--- src/rtl/park_spot_alloc.sv ---
// park_spot_alloc: parking spot allocator for two areas (A, B) of three spots each.
// A user picks an area on key[11:10]; the block grants the lowest free spot,
// shows its code, and holds that display until a confirm (rising edge of bt[3]).
// The checker frees a spot by pulsing release_valid with the spot code.
// Optional feature: define PARK_SHOW_TIMEOUT_EN to return SHOW/FULL to SELECT
// after SHOW_CYCLES cycles without a confirm edge.
module park_spot_alloc #(
    parameter int SHOW_CYCLES = 100_000_000
) (
    input  logic        clk,
    input  logic        rst,
    input  logic [2:0]  view,
    input  logic [11:0] key,
    input  logic [4:0]  bt,
    input  logic        release_valid,
    input  logic [2:0]  release_num,
    output logic [5:0]  a_pos,
    output logic [5:0]  b_pos,
    output logic        alloc_valid,
    output logic [2:0]  alloc_num,
    output logic [11:0] disp_code,
    output logic        area_full
);

    typedef enum logic [2:0] {
        S_IDLE   = 3'd0,
        S_SELECT = 3'd1,
        S_ALLOC  = 3'd2,
        S_SHOW   = 3'd3,
        S_FULL   = 3'd4
    } state_t;

    state_t      r_state;
    state_t      w_next;
    logic        r_area;        // latched area: 0 = A, 1 = B
    logic        r_bt3;         // previous bt[3] for edge detection
    logic [5:0]  r_a_pos;
    logic [5:0]  r_b_pos;
    logic        r_alloc_valid;
    logic [2:0]  r_alloc_num;
    logic [11:0] r_disp;

    logic        w_view_on;
    logic        w_confirm;
    logic        w_area_req;
    logic [5:0]  w_sel_pos;
    logic        w_found;
    logic [1:0]  w_idx;
    logic        w_grant;
    logic        w_timeout;
    logic [5:0]  w_a_next;
    logic [5:0]  w_b_next;
    logic [2:0]  w_show_num;
    logic [11:0] w_disp_next;
    logic        w_unused;

    // Clear the occupancy field belonging to spot idx (1..3); idx 0 is a no-op.
    function automatic logic [5:0] f_clr(input logic [5:0] pos, input logic [1:0] idx);
        logic [5:0] p;
        p = pos;
        case (idx)
            2'd1:    p[1:0] = 2'b00;
            2'd2:    p[3:2] = 2'b00;
            2'd3:    p[5:4] = 2'b00;
            default: p = pos;
        endcase
        return p;
    endfunction

    // Mark spot idx occupied; an occupied field carries its own spot number.
    function automatic logic [5:0] f_set(input logic [5:0] pos, input logic [1:0] idx);
        logic [5:0] p;
        p = pos;
        case (idx)
            2'd1:    p[1:0] = 2'd1;
            2'd2:    p[3:2] = 2'd2;
            2'd3:    p[5:4] = 2'd3;
            default: p = pos;
        endcase
        return p;
    endfunction

    // Two-digit display pattern for a spot index.
    function automatic logic [7:0] f_digits(input logic [1:0] idx);
        logic [7:0] d;
        case (idx)
            2'd1:    d = 8'h02;
            2'd2:    d = 8'h20;
            2'd3:    d = 8'h22;
            default: d = 8'h00;
        endcase
        return d;
    endfunction

    assign w_view_on  = (view == 3'd2);
    assign w_confirm  = bt[3] & ~r_bt3;
    assign w_area_req = (key[11:10] == 2'b01) || (key[11:10] == 2'b10);
    assign w_sel_pos  = r_area ? r_b_pos : r_a_pos;
    assign w_grant    = (r_state == S_ALLOC) && w_found;
    assign w_unused   = ^{key[9:0], bt[4], bt[2:0]};

    // Lowest free spot in the latched area, searched on pre-release occupancy.
    always_comb begin
        w_found = 1'b0;
        w_idx   = 2'd0;
        if (w_sel_pos[1:0] == 2'b00) begin
            w_found = 1'b1;
            w_idx   = 2'd1;
        end else if (w_sel_pos[3:2] == 2'b00) begin
            w_found = 1'b1;
            w_idx   = 2'd2;
        end else if (w_sel_pos[5:4] == 2'b00) begin
            w_found = 1'b1;
            w_idx   = 2'd3;
        end
    end

`ifdef PARK_SHOW_TIMEOUT_EN
    logic [31:0] r_to_cnt;

    assign w_timeout = ((r_state == S_SHOW) || (r_state == S_FULL)) &&
                       (r_to_cnt == 32'(SHOW_CYCLES - 1));

    // Dwell counter: zero outside SHOW/FULL, so it starts fresh on every entry.
    always_ff @(posedge clk or negedge rst) begin
        if (!rst) begin
            r_to_cnt <= 32'd0;
        end else if ((r_state == S_SHOW) || (r_state == S_FULL)) begin
            r_to_cnt <= r_to_cnt + 32'd1;
        end else begin
            r_to_cnt <= 32'd0;
        end
    end
`else
    assign w_timeout = 1'b0;
`endif

    // Next-state logic; leaving the UI page forces IDLE from any state.
    always_comb begin
        w_next = r_state;
        case (r_state)
            S_IDLE:   if (w_view_on) w_next = S_SELECT;
            S_SELECT: if (w_area_req) w_next = S_ALLOC;
            S_ALLOC:  w_next = w_found ? S_SHOW : S_FULL;
            S_SHOW,
            S_FULL:   if (w_confirm || w_timeout) w_next = S_SELECT;
            default:  w_next = S_IDLE;
        endcase
        if (!w_view_on) w_next = S_IDLE;
    end

    // Occupancy update: release clears first, then a grant sets its field.
    always_comb begin
        w_a_next = r_a_pos;
        w_b_next = r_b_pos;
        if (release_valid) begin
            if (release_num[2]) w_b_next = f_clr(w_b_next, release_num[1:0]);
            else                w_a_next = f_clr(w_a_next, release_num[1:0]);
        end
        if (w_grant) begin
            if (r_area) w_b_next = f_set(w_b_next, w_idx);
            else        w_a_next = f_set(w_a_next, w_idx);
        end
    end

    // Display shows the spot just granted or the one already on screen.
    always_comb begin
        w_show_num  = w_grant ? {r_area, w_idx} : r_alloc_num;
        w_disp_next = 12'h000;
        if (w_next == S_SHOW)
            w_disp_next = {(w_show_num[2] ? 4'hb : 4'ha), f_digits(w_show_num[1:0])};
    end

    // Control state: FSM, latched area and confirm history.
    always_ff @(posedge clk or negedge rst) begin
        if (!rst) begin
            r_state <= S_IDLE;
            r_area  <= 1'b0;
            r_bt3   <= 1'b0;
        end else begin
            r_state <= w_next;
            r_bt3   <= bt[3];
            if ((r_state == S_SELECT) && w_view_on && w_area_req)
                r_area <= key[11];
        end
    end

    // Occupancy maps and registered grant/display outputs.
    always_ff @(posedge clk or negedge rst) begin
        if (!rst) begin
            r_a_pos       <= 6'd0;
            r_b_pos       <= 6'd0;
            r_alloc_valid <= 1'b0;
            r_alloc_num   <= 3'd0;
            r_disp        <= 12'h000;
        end else begin
            r_a_pos       <= w_a_next;
            r_b_pos       <= w_b_next;
            r_alloc_valid <= w_grant;
            r_disp        <= w_disp_next;
            if (w_grant)
                r_alloc_num <= {r_area, w_idx};
        end
    end

    assign a_pos       = r_a_pos;
    assign b_pos       = r_b_pos;
    assign alloc_valid = r_alloc_valid;
    assign alloc_num   = r_alloc_num;
    assign disp_code   = r_disp;
    assign area_full   = (r_state == S_FULL);

endmodule

--- config.mk ---
export PLATFORM = asap7
export DESIGN_NAME = park_spot_alloc
export DESIGN_NICKNAME = d
export VERILOG_FILES = /design/src/rtl/park_spot_alloc.sv
export SDC_FILE = /design/constraint.sdc
export NUM_CORES = 1
export LEC_CHECK = 0
export BUFFER_PORTS_ARGS = -buffer_cell BUFx4_ASAP7_75t_R
export CORE_UTILIZATION = 54
export CORNER = TC
export CTS_CLUSTER_DIAMETER = 20
export DETAILED_ROUTE_END_ITERATION = 8
export PLACE_DENSITY = 0.87
export SLEW_MARGIN = 20
export SYNTH_ARGS = -nofsm -noshare
export SYNTH_HDL_FRONTEND = slang
export SYNTH_SLANG_ARGS = --single-unit
export TNS_END_PERCENT = 10
--- constraint.sdc ---
# times in ps, capacitances in fF
create_clock -name clk -period 463 [get_ports clk]
set_input_delay 23.15 -clock clk [delete_from_list [all_inputs] [get_ports clk]]
set_output_delay 23.15 -clock clk [all_outputs]
set_load 2 [all_outputs]
==> flow_metrics.py, run 1 <==
metrics = {
    "floorplan": {
        "placementRows": 21,
        "die_x_um": 7.88,
        "core_um2": 33.1,
        "dieHeight_um": 7.88,
        "start_util_pct": 56.4,
        "die_area_um2": 62.0,
        "io_pins": 55,
    },
    "clocking": {
        "cts_max_level": 1,
        "cts_buffer_depth": 2,
        "insertion_delay_ps": 50,
        "root_buffer": "BUFx2",
        "cts_sinks": 25,
        "cts_setup_buffers": 0,
        "clkTransAtPathRegs_ps": 41,
        "cts_tree": "done",
        "numCtsBuffers": 3,
    },
    "worst_setup_path": {
        "critPathLaunchType": "flip-flop",
        "cp.required_ps": 502,
        "arrival_ps": 332,
        "path_class": "reg2reg",
        "crit_path_max_fanout": 10,
        "end_kind": "flip-flop",
    },
    "route": {
        "dr_wl_m3_um": 178,
        "first_pass_iters": 2,
        "m2Wirelength_um": 122,
        "drt_first_iter_violations": 41,
        "routedWlPerCell_um": 1.46,
        "wirelength_um": 348,
        "vias": 1368,
        "dr_wl_m4_um": 29,
        "antenna_left": 0,
        "avgViaCountPerCell": 5.72,
        "drc": 0,
    },
    "timing": {
        "fin_tns_setup_ps": 0,
        "worst_pin_slew_ps": 106,
        "fin_crit_sh_pct": 63.4,
        "setup_ws_ps": 169,
        "maxSlewViolCount": 0,
        "fmax_mhz": 3400,
        "hold_violations": 0,
        "finalSetupViolations": 0,
        "grt_setup_unrepaired": "false",
        "clock_skew_ps": 4.98,
        "fin_crit_ps": 294,
        "slew_headroom_pct": 66.8,
    },
    "grt": {
        "grt_pass1_wl_um": 592,
        "grt_max_degree": 26,
        "grt_use_total_pct": 7.44,
        "grt_overflow": 0,
        "grt_pass1_vias": 1392,
    },
    "logic_synthesis": {
        "synth_largest_area_cell": "DFFASRHQNx1",
        "syn_avg_cell_area_um2": 0.138,
        "synth_area_leaders": "DFFASRHQNx1, INVx1, AND2x2, OA21x2, BUFx2",
        "synth_compound_area_share_pct": 18.0,
        "ys_seq_elements": 25,
        "yosysWarnings": 1,
        "yosysSeqAreaShare_pct": 50.8,
        "ys_types": 26,
        "synth-simple-area-share_pct": 17.4,
        "synth_area_um2": 18.6,
        "synth_comb_area_leader": "compound AO/OA/AOI/OAI gates",
        "synthAdderAreaFrac_pct": 0,
        "synth_xor_area_share_pct": 0.860,
        "synth.top_cell.area_share_pct": 50.8,
        "synthCells": 135,
    },
    "layout": {
        "fin_nets": 224,
        "n_antenna_cell": 0,
        "fin_util_pct": 74.0,
        "syn_to_final_growth_pct": 31.2,
        "instances_no_fill": 239,
        "fillers": 168,
        "drive_above_1_share_pct": 34.0,
    },
    "run_status": {
        "status": "complete, no violations",
    },
    "power_and_ir_drop": {
        "max-vdd-ir-drop_mv": 3.75,
        "p_per_area_nw_per_um2": 4850,
        "p_leak_nw": 19.0,
    },
    "placement": {
        "post-place-cells": 230,
        "place.gp.congestion": 0.506,
        "dp_slack_ps": 173,
        "dp_hpwl_um": 287,
        "io_buffers": 33,
    },
    "flow_run": {
        "max_cap_viol_count": 0,
    },
    "min_path": {
        "holdCritPathClass": "in2reg",
    },
}
## per-stage QoR
stage	area (µm²)	hold WS (ps)	power [W]
2_1_floorplan	20.0	1.99	0.0000746
3_5_place_dp	23.7	36.4	0.0000844
4_1_cts	24.5	8.50	0.000119
3_3_place_gp	23.7	36.0	0.0000835
6_report	24.5	8.37	0.000119
5_1_grt	24.5	7.01	0.000122
## kinds of logic (layout without fill, tap and decap cells)
group | Yosys count | in the layout
DFF | 25 | 25
other | 2 | 32
xor gates and xnor gates | 1 | 1
buffers and inverters | 43 | 75
AOI/OAI and AO/OA | 29 | 29
and+or+nand+nor | 35 | 35
## layout make-up
| cell class | count | area, µm² | share of cell area (%) |
|---|---|---|---|
| Clock buffer | 4 | 0.423 | 1.73 |
| Inverter | 33 | 1.46 | 5.96 |
| Multi-Input combinational cell | 65 | 6.75 | 27.6 |
| Sequential cell | 25 | 9.48 | 38.7 |
| Tap cell | 42 | 1.22 | 5.01 |
| Tie cell | 32 | 1.40 | 5.72 |
| Timing Repair Buffer | 38 | 3.73 | 15.3 |
## routing by layer
metal | part of all wire (%) | track usage (%)
M2 | 35 | 15.6
M3 | 51 | 15.6
M4 | 8.3 | 2.78
M5 | 4.9 | 2.67
M6 | 0 | 0
M7 | 0 | 0
## flip-flops by register name, summed over array words and instances, names as in the netlist
register / count
r_area: 1
alloc_num: 3
b_pos: 6
disp_code: 4
a_pos: 6
r_bt3: 1
r_state: 3
alloc_valid: 1
## worst paths after layout
check / startpoint / end / slack [ps] / cells after the start
setup / recovery: r_area / disp_code[8] / 169 / 5
hold / removal: bt[3] / r_bt3 / 8 / 3
setup reg to reg: r_area / disp_code[8] / 169 / 5
hold reg to reg: b_pos[3] / b_pos[3] / 57 / 1
max in group asynchronous: rst / r_state[2] / 417 / 3
min in group asynchronous: rst / a_pos[1] / 17 / 3
## report_power, final
group | internal [W] | total, W | leakage [nW] | switching [W]
Sequential | 0.0000435 | 0.0000476 | 3.66 | 0.00000415
Clock | 0.0000158 | 0.0000351 | 0.512 | 0.0000193
Combinational | 0.0000169 | 0.0000360 | 14.9 | 0.0000191
Total | 0.0000761 | 0.000119 | 19.0 | 0.0000426
## critical path: stages, from the launching register on
cell	delay (ps)
DFFASRHQNx1	100
INVx2	35
AO32x1	44
OA31x2	46
AO21x2	27
OA211x2	27
## cell usage after synthesis, drive strengths merged
cell type and count:
INV 33, DFFASRHQN 25, AND2 10, BUF 10, AO21 7, AO32 7
AND3 6, AND4 6, OA21 6, NOR2 5, OR4 5, OAI21 4
NAND2 3, AOI211 1, AOI22 1, OA211 1, OA22 1, OA31 1
TIEHI 1, TIELO 1, XOR2 1
## placed cells by master (no fill, tap or decap)
cell	count
BUFx4	33
INVx2	1
OA31x2	1
XOR2x2	1
AOI22x1	1
BUFx2	8
AO21x2	1
AO21x1	6
BUFx10	1
DFFASRHQNx1	25
OA211x2	1
INVx1	32
OA21x2	6
AND3x1	6
OA22x2	1
NOR2x1	5
AOI211x1	1
OAI21x1	4
AO32x1	5
OR4x1	5
NAND2x1	3
AND4x2	1
AND4x1	5
TIEHIx1	25
AND2x2	10
AO32x2	2
TIELOx1	7
## timing repair
action,in CTS,in global routing
endpoints found under the hold margin,27,0
resized for setup,0,0
hold buffers,5,0
(Power assumes the default switching activity.)
==> run 2: changes to the inputs <==
--- a/config.mk
+++ b/config.mk
@@ -5,12 +5,13 @@
 export SDC_FILE = /design/constraint.sdc
 export NUM_CORES = 1
 export LEC_CHECK = 0
+export ABC_AREA = 1
 export BUFFER_PORTS_ARGS = -buffer_cell BUFx4_ASAP7_75t_R
-export CORE_UTILIZATION = 54
+export CORE_UTILIZATION = 46
 export CORNER = TC
 export CTS_CLUSTER_DIAMETER = 20
 export DETAILED_ROUTE_END_ITERATION = 8
-export PLACE_DENSITY = 0.87
+export PLACE_DENSITY = 0.78
 export SLEW_MARGIN = 20
 export SYNTH_ARGS = -nofsm -noshare
 export SYNTH_HDL_FRONTEND = slang
==> constraint.sdc (replaced) <==
# times in ps, capacitances in fF
create_clock -name clk -period 260 [get_ports clk]
set_input_delay 13 -clock clk [delete_from_list [all_inputs] [get_ports clk]]
set_output_delay 13 -clock clk [all_outputs]
set_load 2 [all_outputs]
==> run 2 against run 1 <==
Net effect: critical path depth rose by 3; via count rose by 5.6%; first-iteration DRC count fell by 32%; sequential power rose by 82%; setup slack got worse by 160 ps; sequential share of layout area fell by 4.4 points; combinational power rose by 130%; design area rose by 13%; clock skew rose by 0.28 ps; final cell count rose by 17%; critical path type unchanged; critical endpoint is now a_pos[4]; largest cell class unchanged.
==> flow_metrics.py, run 2 <==
metrics = {
    "timing": {
        "worst_pin_slew_ps": 108,
        "fmax_mhz": 3910,
        "maxSlewViolCount": 0,
        "finalSetupViolations": 0,
        "fin_crit_ps": 256,
        "hold_slack_ps": 5.36,
        "clock_skew_ps": 5.26,
        "hold_violations": 0,
        "grt_setup_unrepaired": "true",
        "slew_headroom_pct": 66.2,
        "fin_crit_sh_pct": 98.3,
    },
    "grt": {
        "use_m2_pct": 12.6,
        "grt_overflow": 0,
        "use_m4_pct": 2.05,
        "grt_max_degree": 26,
        "grt_pass1_wl_um": 594,
        "grt_pass1_vias": 1391,
        "top_usage_layer": "M3",
        "grt_use_total_pct": 6.03,
        "m3_usage_pct": 12.7,
    },
    "clocking": {
        "clkTransAtPathRegs_ps": 45,
        "numCtsBuffers": 3,
        "cts_buffer_depth": 2,
        "cts_max_level": 1,
        "root_buffer": "BUFx2",
        "cts_sinks": 25,
        "insertion_delay_ps": 51,
        "cts_tree": "done",
    },
    "route": {
        "drc": 0,
        "wirelength_um": 344,
        "antenna_left": 0,
        "vias": 1445,
        "routedWlPerCell_um": 1.23,
        "first_pass_iters": 2,
        "avgViaCountPerCell": 5.16,
        "drt_first_iter_violations": 28,
    },
    "worst_setup_path": {
        "ff2ff_path_depth": 8,
        "crit_path_max_fanout": 7,
        "r2r-start": "r_area",
        "cp.required_ps": 292,
        "arrival_ps": 287,
        "startpoint": "r_area",
        "end_kind": "flip-flop",
        "critPathLaunchType": "flip-flop",
        "rrSetupSlack_ps": 4,
        "reg2reg_to": "a_pos[4]",
        "path_class": "reg2reg",
    },
    "layout": {
        "drive_above_1_share_pct": 31.5,
        "fin_nets": 259,
        "layout_commonest_cell": "INVx1",
        "final_cell_mix": "INVx1, BUFx4, DFFASRHQNx1, TIEHIx1, NAND2x1",
        "syn_to_final_growth_pct": 34.5,
        "design_area_um2": 27.6,
        "n_antenna_cell": 0,
    },
    "placement": {
        "io_buffers": 33,
        "dp_hpwl_um": 282,
        "place.gp.congestion": 0.507,
        "dpl_cell_area_um2": 26.5,
    },
    "logic_synthesis": {
        "synth_common_cells": "INVx1, DFFASRHQNx1, NAND2x1",
        "synth.top_cell.area_share_pct": 46.2,
        "ys_types": 22,
        "yosysWarnings": 1,
        "async_reset_ff_share_pct": 100,
        "ys_seq_elements": 25,
        "synth_ff_type": "DFFASRHQNx1",
        "syn_avg_cell_area_um2": 0.131,
        "synth_area_leaders": "DFFASRHQNx1, INVx1, NAND2x1, AOI21x1, NOR2x1",
        "synth_area_um2": 20.5,
        "synth_largest_area_cell": "DFFASRHQNx1",
        "yosysSeqAreaShare_pct": 46.2,
        "synthCells": 157,
        "yosysMostFrequentCell": "INVx1",
    },
    "run_status": {
        "status": "complete, no violations",
    },
    "min_path": {
        "holdCritPathClass": "in2async",
    },
    "power_and_ir_drop": {
        "p_leak_nw": 22.6,
        "max-vdd-ir-drop_mv": 2.16,
        "p_per_area_nw_per_um2": 8010,
    },
    "floorplan": {
        "die_x_um": 8.68,
        "core_um2": 43.0,
        "io_pins": 55,
        "dieHeight_um": 8.68,
        "placementRows": 24,
        "die_area_um2": 75.3,
        "start_util_pct": 47.7,
    },
    "flow_run": {
        "max_cap_viol_count": 0,
    },
}
[run 2: worst max path at each step]
| stage | to | slack [ps] |
|---|---|---|
| after global placement | a_pos[0] | 6 |
| after global routing | disp_code[5] | -3 |
| after detailed placement | a_pos[0] | 3 |
| after floorplan | disp_code[8] | 6 |
| final | a_pos[4] | 4 |
| after CTS | a_pos[4] | 0.8 |
[run 2: per-layer routing]
| layer | wire, µm | up-vias |
|---|---|---|
| M1 | - | 586 |
| M2 | 132 | 771 |
| M3 | 174 | 66 |
| M4 | 26 | 22 |
| M5 | 11 | 0 |
| M6 | 0 | 0 |
| M7 | 0 | - |
[run 2: worst max-delay path: stages (launching register included)]
cell and delay [ps]:
DFFASRHQNx1 68, BUFx6f 27, INVx6 12, OR2x2 26
AOI21x1 20, INVx1 18, AO21x2 32, BUFx6f 20
OAI22x1 12
[run 2: repair_timing]
item,CTS,global route
gates resized for setup,1,1
setup endpoints to repair,5,6
pin swaps,2,1
hold buffers,8,0
setup buffers,2,0
endpoints found under the hold margin,29,0
[run 2: layout make-up]
| cell class | count | area, µm² |
|---|---|---|
| Inverter | 41 | 1.92 |
| Clock buffer | 3 | 0.219 |
| Tie cell | 32 | 1.40 |
| Fill cell | 248 | 15.5 |
| Sequential cell | 25 | 9.48 |
| Clock inverter | 1 | 0.0875 |
| Timing Repair Buffer | 51 | 4.94 |
| Tap cell | 48 | 1.40 |
| Multi-Input combinational cell | 79 | 8.14 |
[run 2: per-stage QoR]
stage	utilization [%]	setup TNS, ps	power, W	worst slack [ps]	cells
final	64.1	0	0.000221	4.37	280
after global placement	61.6	0	0.000168	5.72	266
after floorplan	-	0	0.000144	6.01	187
after detailed placement	61.6	0	0.000169	3.42	266
after CTS	64.1	0	0.000222	0.842	280
after global routing	64.1	-17.2	0.000229	-3.14	280
[run 2: power by group]
group / internal, W / leakage, nW / switching [W]
clock network: 0.0000140 / 0.307 / 0.0000363
logic: 0.0000378 / 18.6 / 0.0000464
registers: 0.0000816 / 3.68 / 0.00000484
[run 2: logic make-up after synthesis]
group | share of synthesized area (%)
AOI/OAI and AO/OA | 14.9
other | 0.426
buffers and inverters | 13.8
DFF | 46.2
and+or+nand+nor | 24.7
==> run 3: changes to the inputs <==
--- a/config.mk
+++ b/config.mk
@@ -5,9 +5,9 @@
 export SDC_FILE = /design/constraint.sdc
 export NUM_CORES = 1
 export LEC_CHECK = 0
-export ABC_AREA = 1
-export BUFFER_PORTS_ARGS = -buffer_cell BUFx4_ASAP7_75t_R
-export CORE_UTILIZATION = 46
+export BUFFER_PORTS_ARGS = -buffer_cell BUFx2_ASAP7_75t_R
+export CAP_MARGIN = 10
+export CORE_UTILIZATION = 45
 export CORNER = TC
 export CTS_CLUSTER_DIAMETER = 20
 export DETAILED_ROUTE_END_ITERATION = 8
==> run 3 against run 2 <==
Net effect: critical path depth down 2; core utilization down 2.1 points; design area down 11%; setup slack worse by 2.9 ps; register-to-register slack worse by 3 ps; hold slack worse by 3.8 ps; critical path type unchanged; largest power group unchanged.
==> flow_metrics.py, run 3 (same netlist as run 1, synthesis figures left out) <==
metrics = {
    "run_status": {
        "status": "complete, no violations",
    },
    "route": {
        "highest_layer": "M5",
        "dr_wl_m3_um": 181,
        "dr_wl_m4_um": 32,
        "first_pass_iters": 3,
        "drt_first_iter_violations": 14,
        "m2Wirelength_um": 112,
        "routedWlPerCell_um": 1.42,
        "drc": 0,
        "vias": 1434,
        "antenna_left": 0,
        "avgViaCountPerCell": 5.67,
        "wirelength_um": 360,
    },
    "timing": {
        "grt_setup_unrepaired": "true",
        "clock_skew_ps": 4.41,
        "hold_violations": 0,
        "fmax_mhz": 3870,
        "fin_crit_ps": 259,
        "fin_crit_sh_pct": 99.4,
        "maxSlewViolCount": 0,
        "hold_slack_ps": 1.61,
        "worst_pin_slew_ps": 106,
        "finalSetupViolations": 0,
        "slew_headroom_pct": 66.9,
        "setup_ws_ps": 1.49,
    },
    "clocking": {
        "insertion_delay_ps": 49,
        "cts_tree": "done",
        "post_cts_resized": 0,
        "root_buffer": "BUFx2",
        "numCtsBuffers": 3,
        "cts_buffer_depth": 2,
        "cts_sinks": 25,
        "cts_max_level": 1,
        "clkTransAtPathRegs_ps": 41,
    },
    "worst_setup_path": {
        "cp_num_buf_inv": 1,
        "path_cells": "BUFx6f > AND2x2 > AO32x2 > OA31x2 > AO21x2 > OA211x2",
        "cp_slowest_cell": "DFFASRHQNx1",
        "max_stage_delay_ps": 69,
        "path_class": "reg2reg",
        "rrSetupSlack_ps": 1,
        "ff2ff_path_depth": 6,
        "critPathTopFamily": "compound AO/OA/AOI/OAI gates",
        "crit_path_max_fanout": 10,
        "r2r-start": "r_area",
        "arrival_ps": 310,
        "cp.required_ps": 311,
        "critPathLaunchType": "flip-flop",
        "reg2reg_to": "disp_code[8]",
        "end_kind": "flip-flop",
    },
    "grt": {
        "grt_pass1_vias": 1389,
        "grt_overflow": 0,
        "grt_max_degree": 26,
        "grt_use_total_pct": 6.68,
        "grt_pass1_wl_um": 602,
    },
    "layout": {
        "fin_nets": 234,
        "n_antenna_cell": 0,
        "final_cell_mix": "BUFx2, INVx1, DFFASRHQNx1, TIEHIx1, AND2x2",
        "design_area_um2": 24.5,
        "drive_above_1_share_pct": 37.2,
        "instances_no_fill": 253,
        "syn_to_final_growth_pct": 31.5,
        "layout_commonest_cell": "BUFx2",
    },
    "floorplan": {
        "core_um2": 39.6,
        "io_pins": 55,
        "dieHeight_um": 8.44,
        "die_area_um2": 71.2,
        "placementRows": 23,
        "die_x_um": 8.44,
        "start_util_pct": 47.1,
    },
    "flow_run": {
        "max_cap_viol_count": 0,
    },
    "power_and_ir_drop": {
        "p_per_area_nw_per_um2": 8720,
        "p_leak_nw": 18.1,
        "max-vdd-ir-drop_mv": 2.96,
        "design_power_total_w": 0.000214,
    },
    "min_path": {
        "holdCritPathClass": "in2async",
    },
    "placement": {
        "dp_hpwl_um": 288,
        "io_buffers": 33,
        "dp_slack_ps": 1.22,
        "dpl_cell_area_um2": 23.4,
        "post-place-cells": 240,
        "place.gp.congestion": 0.498,
    },
}
run 3: worst max path at each step:
stage	slack (ps)	to	depth (start not counted)	startpoint
floorplan	0.9	disp_code[8]	7	r_area
global placement	3	disp_code[8]	6	r_area
detailed placement	1	disp_code[8]	6	r_area
CTS	1	disp_code[8]	6	r_area
global route	-4	disp_code[8]	6	r_area
finish	1	disp_code[8]	6	r_area
run 3: cell type report:
| type | instances | area (µm²) |
|---|---|---|
| fill | 213 | 15.0 |
| sequential | 25 | 9.48 |
| multi-input combinational | 65 | 6.75 |
| timing repair buffer | 48 | 3.67 |
| inverter | 33 | 1.46 |
| tie | 32 | 1.40 |
| tap | 46 | 1.34 |
| clock buffer | 4 | 0.423 |
run 3: layer usage:
layer / vias up / global-route usage [%]
M6: 0 / 0
M4: 31 / 1.56
M1: 547 / -
M3: 91 / 14.4
M7: - / 0
M5: 0 / 3.91
M2: 765 / 12.8
run 3: power by group:
part           leakage [nW]  internal [W]  total (W)  switching, W
registers              3.66     0.0000774  0.0000820    0.00000454
logic                  13.9     0.0000319  0.0000703     0.0000384
clock network         0.512     0.0000281  0.0000616     0.0000335
run 3: worst register-to-register path: cells and delay by family, from the launching register on:
family,cells,stage delay [ps]
buf+inv,1,26
flops,1,69
simple gates,1,24
compound gates,4,142
run 3: repair_timing:
item	4_1_cts	5_1_grt
setup endpoints to repair	1	3
setup buffers	1	1
gates cloned	0	0
pin swaps	1	0
endpoints found under the hold margin	27	0
hold buffers	7	0
run 3: metrics by stage:
stage          utilization, %  setup TNS, ps
6_report                 62.0              0
5_1_grt                  62.0          -6.56
4_1_cts                  61.8              0
3_5_place_dp             59.2              0
3_3_place_gp             59.2              0
2_1_floorplan               -              0
